**src/rtl/mem_data_port.sv**
```systemverilog
// Memory-side datapath stage: MAR/MDR registers and a req/ack memory transaction FSM
// with bounded wait, one-cycle completion pulse and sticky error flag.
module mem_data_port #(
  parameter int ADDR_W  = 9,
  parameter int DATA_W  = 32,
  parameter int TIMEOUT = 15
) (
  input  logic              clk,
  input  logic              clear_n,
  input  logic [DATA_W-1:0] BUS_data,
  input  logic              MARin,
  input  logic              MDRin,
  input  logic              Read,
  input  logic              Write,
  output logic [DATA_W-1:0] MDR_out,
  output logic [ADDR_W-1:0] mem_addr,
  output logic [DATA_W-1:0] mem_wdata,
  output logic              mem_req,
  output logic              mem_we,
  input  logic [DATA_W-1:0] mem_rdata,
  input  logic              mem_ack,
  output logic              busy,
  output logic              done,
  output logic              err
);

  localparam int CNT_W = $clog2(TIMEOUT) + 1;
  localparam logic [CNT_W-1:0] CNT_LAST = CNT_W'(TIMEOUT - 1);
  localparam logic [CNT_W-1:0] CNT_MAX  = '1;

  typedef enum logic [1:0] {IDLE, RD, WR} state_t;

  state_t            state_q, state_d;
  logic [CNT_W-1:0]  cnt_q;
  logic [ADDR_W-1:0] mar_q;
  logic [DATA_W-1:0] mdr_q;
  logic              done_q, err_q;

  logic in_idle, start_rd, start_wr, illegal, acked, timeout_hit;

  assign in_idle     = (state_q == IDLE);
  assign start_rd    = in_idle && Read && !Write;
  assign start_wr    = in_idle && Write && !Read;
  assign illegal     = in_idle && Read && Write;
  assign acked       = !in_idle && mem_ack;
  assign timeout_hit = !in_idle && !mem_ack && (cnt_q == CNT_LAST);

  always_ff @(posedge clk or negedge clear_n) begin
    if (!clear_n) state_q <= IDLE;
    else          state_q <= state_d;
  end

  always_comb begin
    state_d = state_q;
    case (state_q)
      IDLE: begin
        if (start_rd)      state_d = RD;
        else if (start_wr) state_d = WR;
      end
      RD, WR: begin
        if (acked || timeout_hit) state_d = IDLE;
      end
      default: state_d = IDLE;
    endcase
  end

  always_comb begin
    mem_req = 1'b0;
    mem_we  = 1'b0;
    case (state_q)
      RD:      mem_req = 1'b1;
      WR:      begin mem_req = 1'b1; mem_we = 1'b1; end
      default: ;
    endcase
  end

  // MAR/MDR only move in IDLE, except the read-data capture on ack
  always_ff @(posedge clk or negedge clear_n) begin
    if (!clear_n) begin
      cnt_q  <= '0;
      mar_q  <= '0;
      mdr_q  <= '0;
      done_q <= 1'b0;
      err_q  <= 1'b0;
    end else begin
      done_q <= acked;
      if (in_idle) begin
        if (MARin) mar_q <= BUS_data[ADDR_W-1:0];
        if (MDRin) mdr_q <= BUS_data;
        if (start_rd || start_wr) begin
          cnt_q <= '0;
          err_q <= 1'b0;
        end else if (illegal) begin
          err_q <= 1'b1;
        end
      end else if (acked) begin
        if (state_q == RD) mdr_q <= mem_rdata;
      end else if (timeout_hit) begin
        err_q <= 1'b1;
      end else if (cnt_q != CNT_MAX) begin
        cnt_q <= cnt_q + 1'b1;
      end
    end
  end

  assign busy      = mem_req;
  assign done      = done_q;
  assign err       = err_q;
  assign MDR_out   = mdr_q;
  assign mem_addr  = mar_q;
  assign mem_wdata = mdr_q;

endmodule
```
**config.mk**
```make
export PLATFORM = asap7
export DESIGN_NAME = mem_data_port
export DESIGN_NICKNAME = d
export VERILOG_FILES = /design/src/rtl/mem_data_port.sv
export SDC_FILE = /design/constraint.sdc
export NUM_CORES = 1
export LEC_CHECK = 0
export BUFFER_PORTS_ARGS = -buffer_cell BUFx2_ASAP7_75t_R
export CAP_MARGIN = 20
export CORE_MARGIN = 1.2
export CORE_UTILIZATION = 35
export CORNER = WC
export DETAILED_ROUTE_END_ITERATION = 6
export GPL_ROUTABILITY_DRIVEN = 0
export SLEW_MARGIN = 20
export SYNTH_ARGS = -nofsm -noshare
export SYNTH_HDL_FRONTEND = slang
export SYNTH_SLANG_ARGS = --single-unit
export TNS_END_PERCENT = 100
```
**constraint.sdc**
```tcl
# times in ps, capacitances in fF
create_clock -name clk -period 410 [get_ports clk]
set_input_delay 82 -clock clk [delete_from_list [all_inputs] [get_ports clk]]
set_output_delay 82 -clock clk [all_outputs]
set_load 0.5 [all_outputs]
```
==> impl_metrics.yaml, run 1 <==
outcome:
  outcome: "finished with violations"
  violations: "negative setup slack"
clock_network:
  clk_pin_slew_ps: 44
  root_buffer: "BUFx4"
  clock-sinks: 50
  cts_buffers: 5
  clock_latency_ps: 86
  htree_num_levels: 2
  cts_buffer_depth: 2
  cts_tree: "built"
sta:
  hold_ws_ps: 15.1
  rsz0062_at_grt: "yes"
  worst_slew_pin_slew_ps: 184
  finClkSkew_ps: 6.47
  setup_viol: 2
  max_freq_ghz: 2.43
  worst_slack_ps: -2.25
  fin_crit_ps: 412
  max_slew_margin_pct: 42.4
  hold_viol: 0
  period_share_pct: 101
  maxSlewViolCount: 0
synthesis:
  syn_avg_cell_area_um2: 0.124
  synth_area_um2: 43.9
  ys_seq_area_share_pct: 43.2
  synthCells: 353
  ys_ff_latch: 50
  ys_types: 26
  yosys_warnings: 1
drt:
  wl_um: 1160
  drt_iter0_markers: 66
  wl_per_cell_um: 1.93
  drc: 0
  drt_pass1_iterations: 4
  viasPerCell: 6.24
  antenna_left: 0
  vias: 3738
critical_path:
  crit_required_ps: 328
  critical_path_class: "flop to primary output"
  cp_max_fo: 5
  path_cells: "BUFx3 > XOR2x2 > BUFx3"
  crit_slowest_cell: "DFFASRHQNx1"
  critPathCaptureType: "primary output"
  crit_path_frequent_cell: "BUFx3"
  cpPeakStageDelay_ps: 118
  startpoint_type: "flop"
  cp_data_arrival_time_ps: 330
run:
  maxCapViolCount: 0
cells_and_area:
  areaGrowthSynthToFinish_pct: 30.8
  finish.net_count: 589
  fin_util_pct: 47.8
  multiInputGateArea_um2: 18.1
  fillers: 694
  regArea_um2: 19.0
  layout-drive-gt1-share_pct: 43.4
  num_antenna_cells: 0
placement:
  hpwl_um: 856
  port_buffers: 148
global_routing:
  grt_pass1_vias: 3659
  grt_pass1_wl_um: 1780
  gr-total-overflow: 0
  track_usage_pct: 7.58
  grt_max_degree: 33
die:
  pin_count: 149
  start_util_pct: 36.6
  dieWidth_um: 13.6
  die_area_um2: 185
  core_um2: 120
  fp.dieH_um: 13.6
  num_rows: 40
power_and_ir_drop:
  power_w: 0.000496
  irDropWorstVdd_mv: 4.87
  p_leak_nw: 534
  powerDensity_mw_per_mm2: 8630
worst_hold_path:
  holdCritPathClass: "primary input to async pin"
cell type report:
type / instances / area share [%]
clock buffer: 5 / 0.888
clock inverter: 3 / 0.431
inverter: 52 / 4.04
multi-input combinational: 190 / 31.5
sequential: 50 / 33.0
tap: 80 / 4.06
tie: 50 / 3.81
timing repair buffer: 169 / 22.3
critical path, delay by kind of cell, from the launching register on:
| kind | cells | cell delay (ps) |
|---|---|---|
| xor+xnor | 1 | 53 |
| buf+inv | 2 | 73 |
| flops | 1 | 118 |
repair_timing:
| item | 4_1_cts | 5_1_grt |
|---|---|---|
| hold buffers | 0 | 0 |
| endpoints found under the setup margin | 14 | 6 |
| setup buffers | 5 | 0 |
| resized for setup | 5 | 7 |
| pin swaps | 0 | 3 |
| cloned | 2 | 0 |
where the power goes:
part           switching [W]  internal [W]
logic               0.000114      0.000149
clock network      0.0000384     0.0000202
registers          0.0000146      0.000158
total               0.000167      0.000328
routing by layer:
layer	wire length (um)	vias to the layer above	part of all wire, %	track usage (%)
M2	399	1985	34	15.6
M1	-	1409	-	-
M5	120	0	10	4.90
M7	0	-	0	0
M6	0	0	0	0
M3	532	248	46	14.6
M4	106	96	9.1	2.40
per-stage QoR:
step / setup TNS (ps) / instance area, um2 / worst slack [ps] / cells
after detailed placement: 0 / 55.9 / 2.49 / 584
after global routing: -26.8 / 57.4 / -13.4 / 599
final: -4.45 / 57.4 / -2.25 / 599
after CTS: -7.00 / 57.3 / -3.56 / 599
after global placement: 0 / 55.9 / 9.31 / 584
after floorplan: 0 / 46.1 / 31.0 / 402
path summary, 6_finish.rpt:
path / startpoint / end / slack (ps) / depth (start not counted)
setup / recovery: state_q[0] / busy / -2 / 3
hold / removal: clear_n / MDR_out[25] / 15 / 1
setup reg to reg: state_q[0] / mem_addr[4] / 15 / 5
hold reg to reg: err / err / 109 / 2
max in group asynchronous: clear_n / mem_addr[4] / 266 / 2
min in group clk: BUS_data[5] / mem_addr[5] / 20 / 2
state kept, by name, summed over array words and instances, names as in the netlist:
register / count
mem_addr: 9
cnt_q: 5
err: 1
MDR_out: 32
done: 1
state_q: 2
synthesized netlist by cell type:
library cell  instances  area [um2]
AND3x1               33        2.89
NOR3x1                1       0.160
AND5x1                1       0.117
AOI21x1               2       0.233
AO221x1               1       0.146
OR2x2                 1      0.0875
AND2x2                8       0.700
AO21x1               77        6.74
OA21x2               33        3.37
INVx1                52        2.27
BUFx3                 6       0.525
OAI22x1               1       0.146
OR4x1                 6       0.612
XOR2x2                2       0.321
AOI211x1              1       0.175
AND5x2                1       0.292
AO22x1                1       0.131
OR3x1                 4       0.350
OAI21x1               1       0.117
NAND2x1               4       0.350
TIEHIx1               1      0.0437
NOR2x1               10       0.875
AO32x1                2       0.233
BUFx2                52        3.79
BUFx6f                2       0.292
DFFASRHQNx1          50        19.0
placed cells by master (no fill, tap or decap):
| master | n |
|---|---|
| AND2x2 | 8 |
| AND3x1 | 33 |
| AND5x1 | 1 |
| AND5x2 | 1 |
| AO21x1 | 76 |
| AO21x2 | 1 |
| AO221x1 | 1 |
| AO22x1 | 1 |
| AO32x1 | 2 |
| AOI211x1 | 1 |
| AOI21x1 | 2 |
| BUFx10 | 1 |
| BUFx2 | 155 |
| BUFx3 | 9 |
| BUFx4 | 7 |
| BUFx6f | 2 |
| DFFASRHQNx1 | 50 |
| INVx1 | 51 |
| INVx3 | 1 |
| INVx4 | 3 |
| NAND2x1 | 3 |
| NAND2x2 | 1 |
| NOR2x1 | 10 |
| NOR3x1 | 1 |
| OA21x2 | 33 |
| OAI21x1 | 1 |
| OAI22x1 | 1 |
| OR2x2 | 1 |
| OR3x1 | 4 |
| OR4x1 | 6 |
| TIEHIx1 | 50 |
| XOR2x2 | 2 |
kinds of logic (layout without fill, tap and decap cells):
family | Yosys count | count (layout) | share of synthesized area [%]
compound gates | 119 | 119 | 25.7
buf+inv | 112 | 229 | 15.7
simple gates | 69 | 69 | 14.6
flops | 50 | 50 | 43.2
xor+xnor | 2 | 2 | 0.730
other cells | 1 | 50 | 0.0996
Power figures use the tool's default switching activity.
==> run 2: changes to the inputs <==
--- a/config.mk
+++ b/config.mk
@@ -5,6 +5,7 @@
 export SDC_FILE = /design/constraint.sdc
 export NUM_CORES = 1
 export LEC_CHECK = 0
+export ABC_AREA = 1
 export BUFFER_PORTS_ARGS = -buffer_cell BUFx2_ASAP7_75t_R
 export CAP_MARGIN = 20
 export CORE_MARGIN = 1.2
==> impl_metrics.yaml, run 2 <==
critical_path:
  cp_data_arrival_time_ps: 325
  r2r_cells: 8
  crit_cells: 4
  critical_path_class: "flop to primary output"
  crit_required_ps: 328
  critPathCaptureType: "primary output"
  startpoint_type: "flop"
  crit_buf_inv: 2
  crit_slowest_cell: "DFFASRHQNx1"
  cpPeakStageDelay_ps: 117
  crit_family: "flip-flops"
  cp_max_fo: 4
  path_cells: "BUFx6f > NOR2x2 > OR2x2 > BUFx3"
global_routing:
  grt_pass1_wl_um: 1630
  grt_pass1_vias: 3532
  grt_max_degree: 29
  track_usage_pct: 6.27
  gr-total-overflow: 0
sta:
  hold_viol: 0
  max_slew_margin_pct: 47.8
  max_freq_ghz: 2.46
  maxSlewViolCount: 0
  setup_viol: 0
  finClkSkew_ps: 6.63
  worst_slack_ps: 3.38
  rsz0062_at_grt: "yes"
  fin_crit_ps: 407
  worst_slew_pin_slew_ps: 167
  period_share_pct: 99.2
drt:
  wl_um: 1030
  viasPerCell: 5.63
  drt_pass1_iterations: 2
  antenna_left: 0
  wl_per_cell_um: 1.62
  drc: 0
  drt_iter0_markers: 23
  vias: 3572
synthesis:
  yosys_warnings: 1
  yosysTopAreaCell: "DFFASRHQNx1"
  synthTopCellsByCount: "INVx1 (65), DFFASRHQNx1 (50), AO21x1 (45), OAI21x1 (45), BUFx2 (40)"
  synth.area.top_cells: "DFFASRHQNx1 (40%), OAI21x1 (11%), AO21x1 (8.2%)"
  post-synth-top-area-fraction_pct: 39.6
  ys_async_sr_fraction_pct: 100
  synthCells: 371
  ys_ff_latch: 50
  ys.flop_type: "DFFASRHQNx1"
  synth_area_um2: 47.9
  syn_avg_cell_area_um2: 0.129
  ys_types: 23
  ys_seq_area_share_pct: 39.6
  yosysMostFrequentCell: "INVx1"
clock_network:
  clock_latency_ps: 86
  htree_num_levels: 2
  clock-sinks: 50
  clk_pin_slew_ps: 46
  cts_tree: "built"
  cts_hold_buf: 0
  cts_buffers: 5
  root_buffer: "BUFx4"
  cts_buffer_depth: 2
cells_and_area:
  areaGrowthSynthToFinish_pct: 29.3
  mostFrequentLayoutCells: "BUFx2 (160), INVx1 (64), DFFASRHQNx1 (50), TIEHIx1 (50)"
  layout_commonest_cell: "BUFx2"
  num_antenna_cells: 0
  largest_reg_flops: 32
  fillers: 743
  layout-drive-gt1-share_pct: 40.3
  finish.net_count: 621
  layoutNonFillerInstCount: 635
power_and_ir_drop:
  p_int_w: 0.000423
  power_frac_clock_pct: 8.6
  p_sw_w: 0.000305
  irDropWorstVdd_mv: 3.23
  seqPwrFrac_pct: 29.8
  p_leak_nw: 598
  powerDensity_mw_per_mm2: 11800
  switching_share_pct: 41.9
  p_comb_share_pct: 61.6
worst_hold_path:
  holdCritPathClass: "primary input to async pin"
die:
  pin_count: 149
  start_util_pct: 36.3
  num_rows: 42
  fp.dieH_um: 14.1
  dieWidth_um: 14.1
  die_area_um2: 199
  core_um2: 132
placement:
  port_buffers: 148
  place_inst: 615
  pre_cts_ws_ps: 13.5
  hpwl_um: 870
outcome:
  outcome: "finished clean"
run:
  maxCapViolCount: 0
-- run 2: per-stage QoR --
stage                     setup TNS [ps]  area (um2)  util, %  hold slack [ps]  total power, W
after CTS                        -0.0415        61.2     46.5             14.0        0.000729
after detailed placement               0        59.6     45.3             82.9        0.000656
after floorplan                        0        50.0        -             53.8        0.000575
after global routing               -17.4        61.9     47.0             14.0        0.000766
after global placement                 0        59.6     45.3             82.2        0.000651
final                                  0        61.9     47.0             11.5        0.000729
-- run 2: area by class of cell --
type	count	area, um2	area share [%]
clock inverters	3	0.350	0.566
clock buffers	5	0.510	0.825
flip-flops and latches	50	19.0	30.6
well taps	84	2.45	3.96
multi-input cells	200	20.7	33.5
inverters	68	3.06	4.95
repair buffers	175	13.6	22.1
tie cells	50	2.19	3.54
-- run 2: final timing paths --
kind,start,endpoint,slack [ps]
worst max-delay path,state_q[1],busy,3
worst min-delay path,clear_n,err,12
worst max register to register,state_q[1],MDR_out[0],13
worst min register to register,MDR_out[4],MDR_out[4],81
max in group asynchronous,clear_n,mem_addr[6],269
min in group clk,mem_ack,done,33
-- run 2: timing repair --
item | in CTS | in global routing
setup buffers | 7 | 5
setup endpoints to repair | 3 | 41
pin swaps | 1 | 2
resized for setup | 5 | 6
-- run 2: cell families (layout without fill, tap and decap cells) --
group           after synthesis  after routing  synth area share [%]
simple gates                103            103                  21.5
xor+xnor                      1              1                 0.335
compound gates               96             96                  21.2
other cells                   1             50                0.0914
buf+inv                     120            251                  17.3
flops                        50             50                  39.6
-- run 2: power by group through the flow --
| stage | Combinational (W) | Clock [W] | Sequential, W |
|---|---|---|---|
| after floorplan | 0.000360 | 0 | 0.000215 |
| after global placement | 0.000429 | 0 | 0.000223 |
| after detailed placement | 0.000432 | 0 | 0.000224 |
| after CTS | 0.000446 | 0.0000649 | 0.000218 |
| after global routing | 0.000477 | 0.0000676 | 0.000221 |
| final | 0.000449 | 0.0000626 | 0.000217 |
-- run 2: metal layers --
metal,global-route usage [%],wire [um]
M6,0,0
M3,12.2,460
M5,2.08,55
M4,2.88,134
M2,13.5,379
M7,0,0
==> run 3: changes to the inputs <==
--- a/config.mk
+++ b/config.mk
@@ -9,10 +9,11 @@
 export BUFFER_PORTS_ARGS = -buffer_cell BUFx2_ASAP7_75t_R
 export CAP_MARGIN = 20
 export CORE_MARGIN = 1.2
-export CORE_UTILIZATION = 35
+export CORE_UTILIZATION = 54
 export CORNER = WC
 export DETAILED_ROUTE_END_ITERATION = 6
 export GPL_ROUTABILITY_DRIVEN = 0
+export PLACE_DENSITY = 0.87
 export SLEW_MARGIN = 20
 export SYNTH_ARGS = -nofsm -noshare
 export SYNTH_HDL_FRONTEND = slang
==> constraint.sdc (replaced) <==
# times in ps, capacitances in fF
create_clock -name clk -period 490 [get_ports clk]
set_input_delay 98 -clock clk [delete_from_list [all_inputs] [get_ports clk]]
set_output_delay 98 -clock clk [all_outputs]
set_load 0.5 [all_outputs]
==> impl_metrics.yaml, run 3 (same netlist as run 2, synthesis figures left out) <==
clock_network:
  cts_buffer_depth: 2
  clock-sinks: 50
  cts_buffers: 5
  clk_pin_slew_ps: 73
  cts_tree: "built"
  clock_latency_ps: 87
  htree_num_levels: 2
  cts_hold_buf: 0
  root_buffer: "BUFx2"
sta:
  fin_crit_ps: 472
  fin_setup_tns_ps: 0
  maxSlewViolCount: 0
  setup_viol: 0
  hold_viol: 0
  finClkSkew_ps: 10.8
  max_slew_margin_pct: 49.2
  period_share_pct: 96.3
  rsz0062_at_grt: "no"
  max_freq_ghz: 2.12
  worst_slew_pin_slew_ps: 163
critical_path:
  cp_data_arrival_time_ps: 374
  r2r_cells: 7
  cp_max_fo: 13
  crit_required_ps: 392
  startpoint_type: "flop"
  critPathCaptureType: "primary output"
  reg2reg_from: "state_q[1]"
  r2r-end: "MDR_out[11]"
  worst-r2r-setup-slack_ps: 33
  critical_path_class: "flop to primary output"
placement:
  dpl_cell_area_um2: 58.4
  port_buffers: 148
  hpwl_um: 831
cells_and_area:
  finish.net_count: 608
  fillers: 476
  layout-drive-gt1-share_pct: 38.3
  layout_commonest_cell: "BUFx2"
  mostFrequentLayoutCells: "BUFx2 (161), INVx1 (65), DFFASRHQNx1 (50), TIEHIx1 (50)"
  design_area_um2: 59.6
  largest_reg_flops: 32
  num_antenna_cells: 0
  areaGrowthSynthToFinish_pct: 24.5
worst_hold_path:
  holdCritPathClass: "primary input to async pin"
die:
  fp.dieH_um: 11.8
  core_um2: 85.8
  num_rows: 34
  dieWidth_um: 11.8
  die_area_um2: 140
  start_util_pct: 55.8
  pin_count: 149
global_routing:
  grt_pass1_vias: 3539
  grt_pass1_wl_um: 1580
  grt_max_degree: 34
  track_usage_pct: 8.63
  gr-total-overflow: 0
drt:
  drt_pass1_iterations: 3
  drc: 0
  wl_um: 995
  routedLengthm2_um: 349
  vias: 3540
  wl_per_cell_um: 1.64
  route.m4.wl_um: 113
  viasPerCell: 5.84
  antenna_left: 0
  route.m3.wl_um: 440
  drt_iter0_markers: 117
power_and_ir_drop:
  irDropWorstVdd_mv: 4.20
  p_leak_nw: 560
  powerDensity_mw_per_mm2: 9720
outcome:
  outcome: "finished clean"
run:
  maxCapViolCount: 0
run 3: power by group:
group | total, W | switching [W] | internal, W
clock network | 0.0000452 | 0.0000300 | 0.0000151
registers | 0.000182 | 0.0000291 | 0.000152
logic | 0.000352 | 0.000187 | 0.000165
run 3: cell type report:
type / count / area (um2) / area share (%)
clock inverter: 2 / 0.146 / 0.245
inverter: 68 / 3.05 / 5.12
tap: 68 / 1.98 / 3.33
clock buffer: 6 / 0.539 / 0.906
tie: 50 / 2.19 / 3.67
multi-input combinational: 200 / 20.6 / 34.6
sequential: 50 / 19.0 / 31.8
timing repair buffer: 162 / 12.1 / 20.4
run 3: worst max-delay path by stage:
stage / startpoint / cells past startpoint / end
after floorplan: state_q[0] / 6 / mem_req
after detailed placement: state_q[0] / 5 / mem_req
after global routing: state_q[0] / 5 / busy
final: state_q[1] / 5 / mem_req
after CTS: state_q[1] / 5 / mem_req
after global placement: state_q[0] / 5 / busy
run 3: timing repair:
action                                  4_1_cts  5_1_grt
gates cloned                                  0        1
resized for setup                             4        1
pin swaps                                     0        0
setup buffers                                 2        2
endpoints found under the setup margin        3        2
run 3: stage by stage:
stage | power (W) | utilization, % | hold slack [ps] | cells | setup WS, ps
6_report | 0.000579 | 69.5 | 12.8 | 606 | 18.3
3_3_place_gp | 0.000527 | 68.1 | 82.1 | 593 | 62.3
3_5_place_dp | 0.000535 | 68.1 | 82.7 | 593 | 54.4
5_1_grt | 0.000606 | 69.5 | 8.37 | 606 | 2.91
4_1_cts | 0.000581 | 69.2 | 13.5 | 603 | 5.90
2_1_floorplan | 0.000481 | - | 69.8 | 420 | 94.7
run 3: worst max-delay path, stage by stage (launching register included):
cell         delay, ps
DFFASRHQNx1        110
BUFx3               52
INVx1               31
NOR2x1              24
OR2x2               39
BUFx2               29
run 3: per-layer routing:
| layer | share of wire, % | vias to the layer above | global-route usage (%) |
|---|---|---|---|
| M4 | 11 | 83 | 3.41 |
| M5 | 9.1 | 0 | 4.09 |
| M3 | 44 | 224 | 16.8 |
| M2 | 35 | 1835 | 18.3 |
| M1 | - | 1398 | - |
| M7 | 0 | - | 0 |
| M6 | 0 | 0 | 0 |
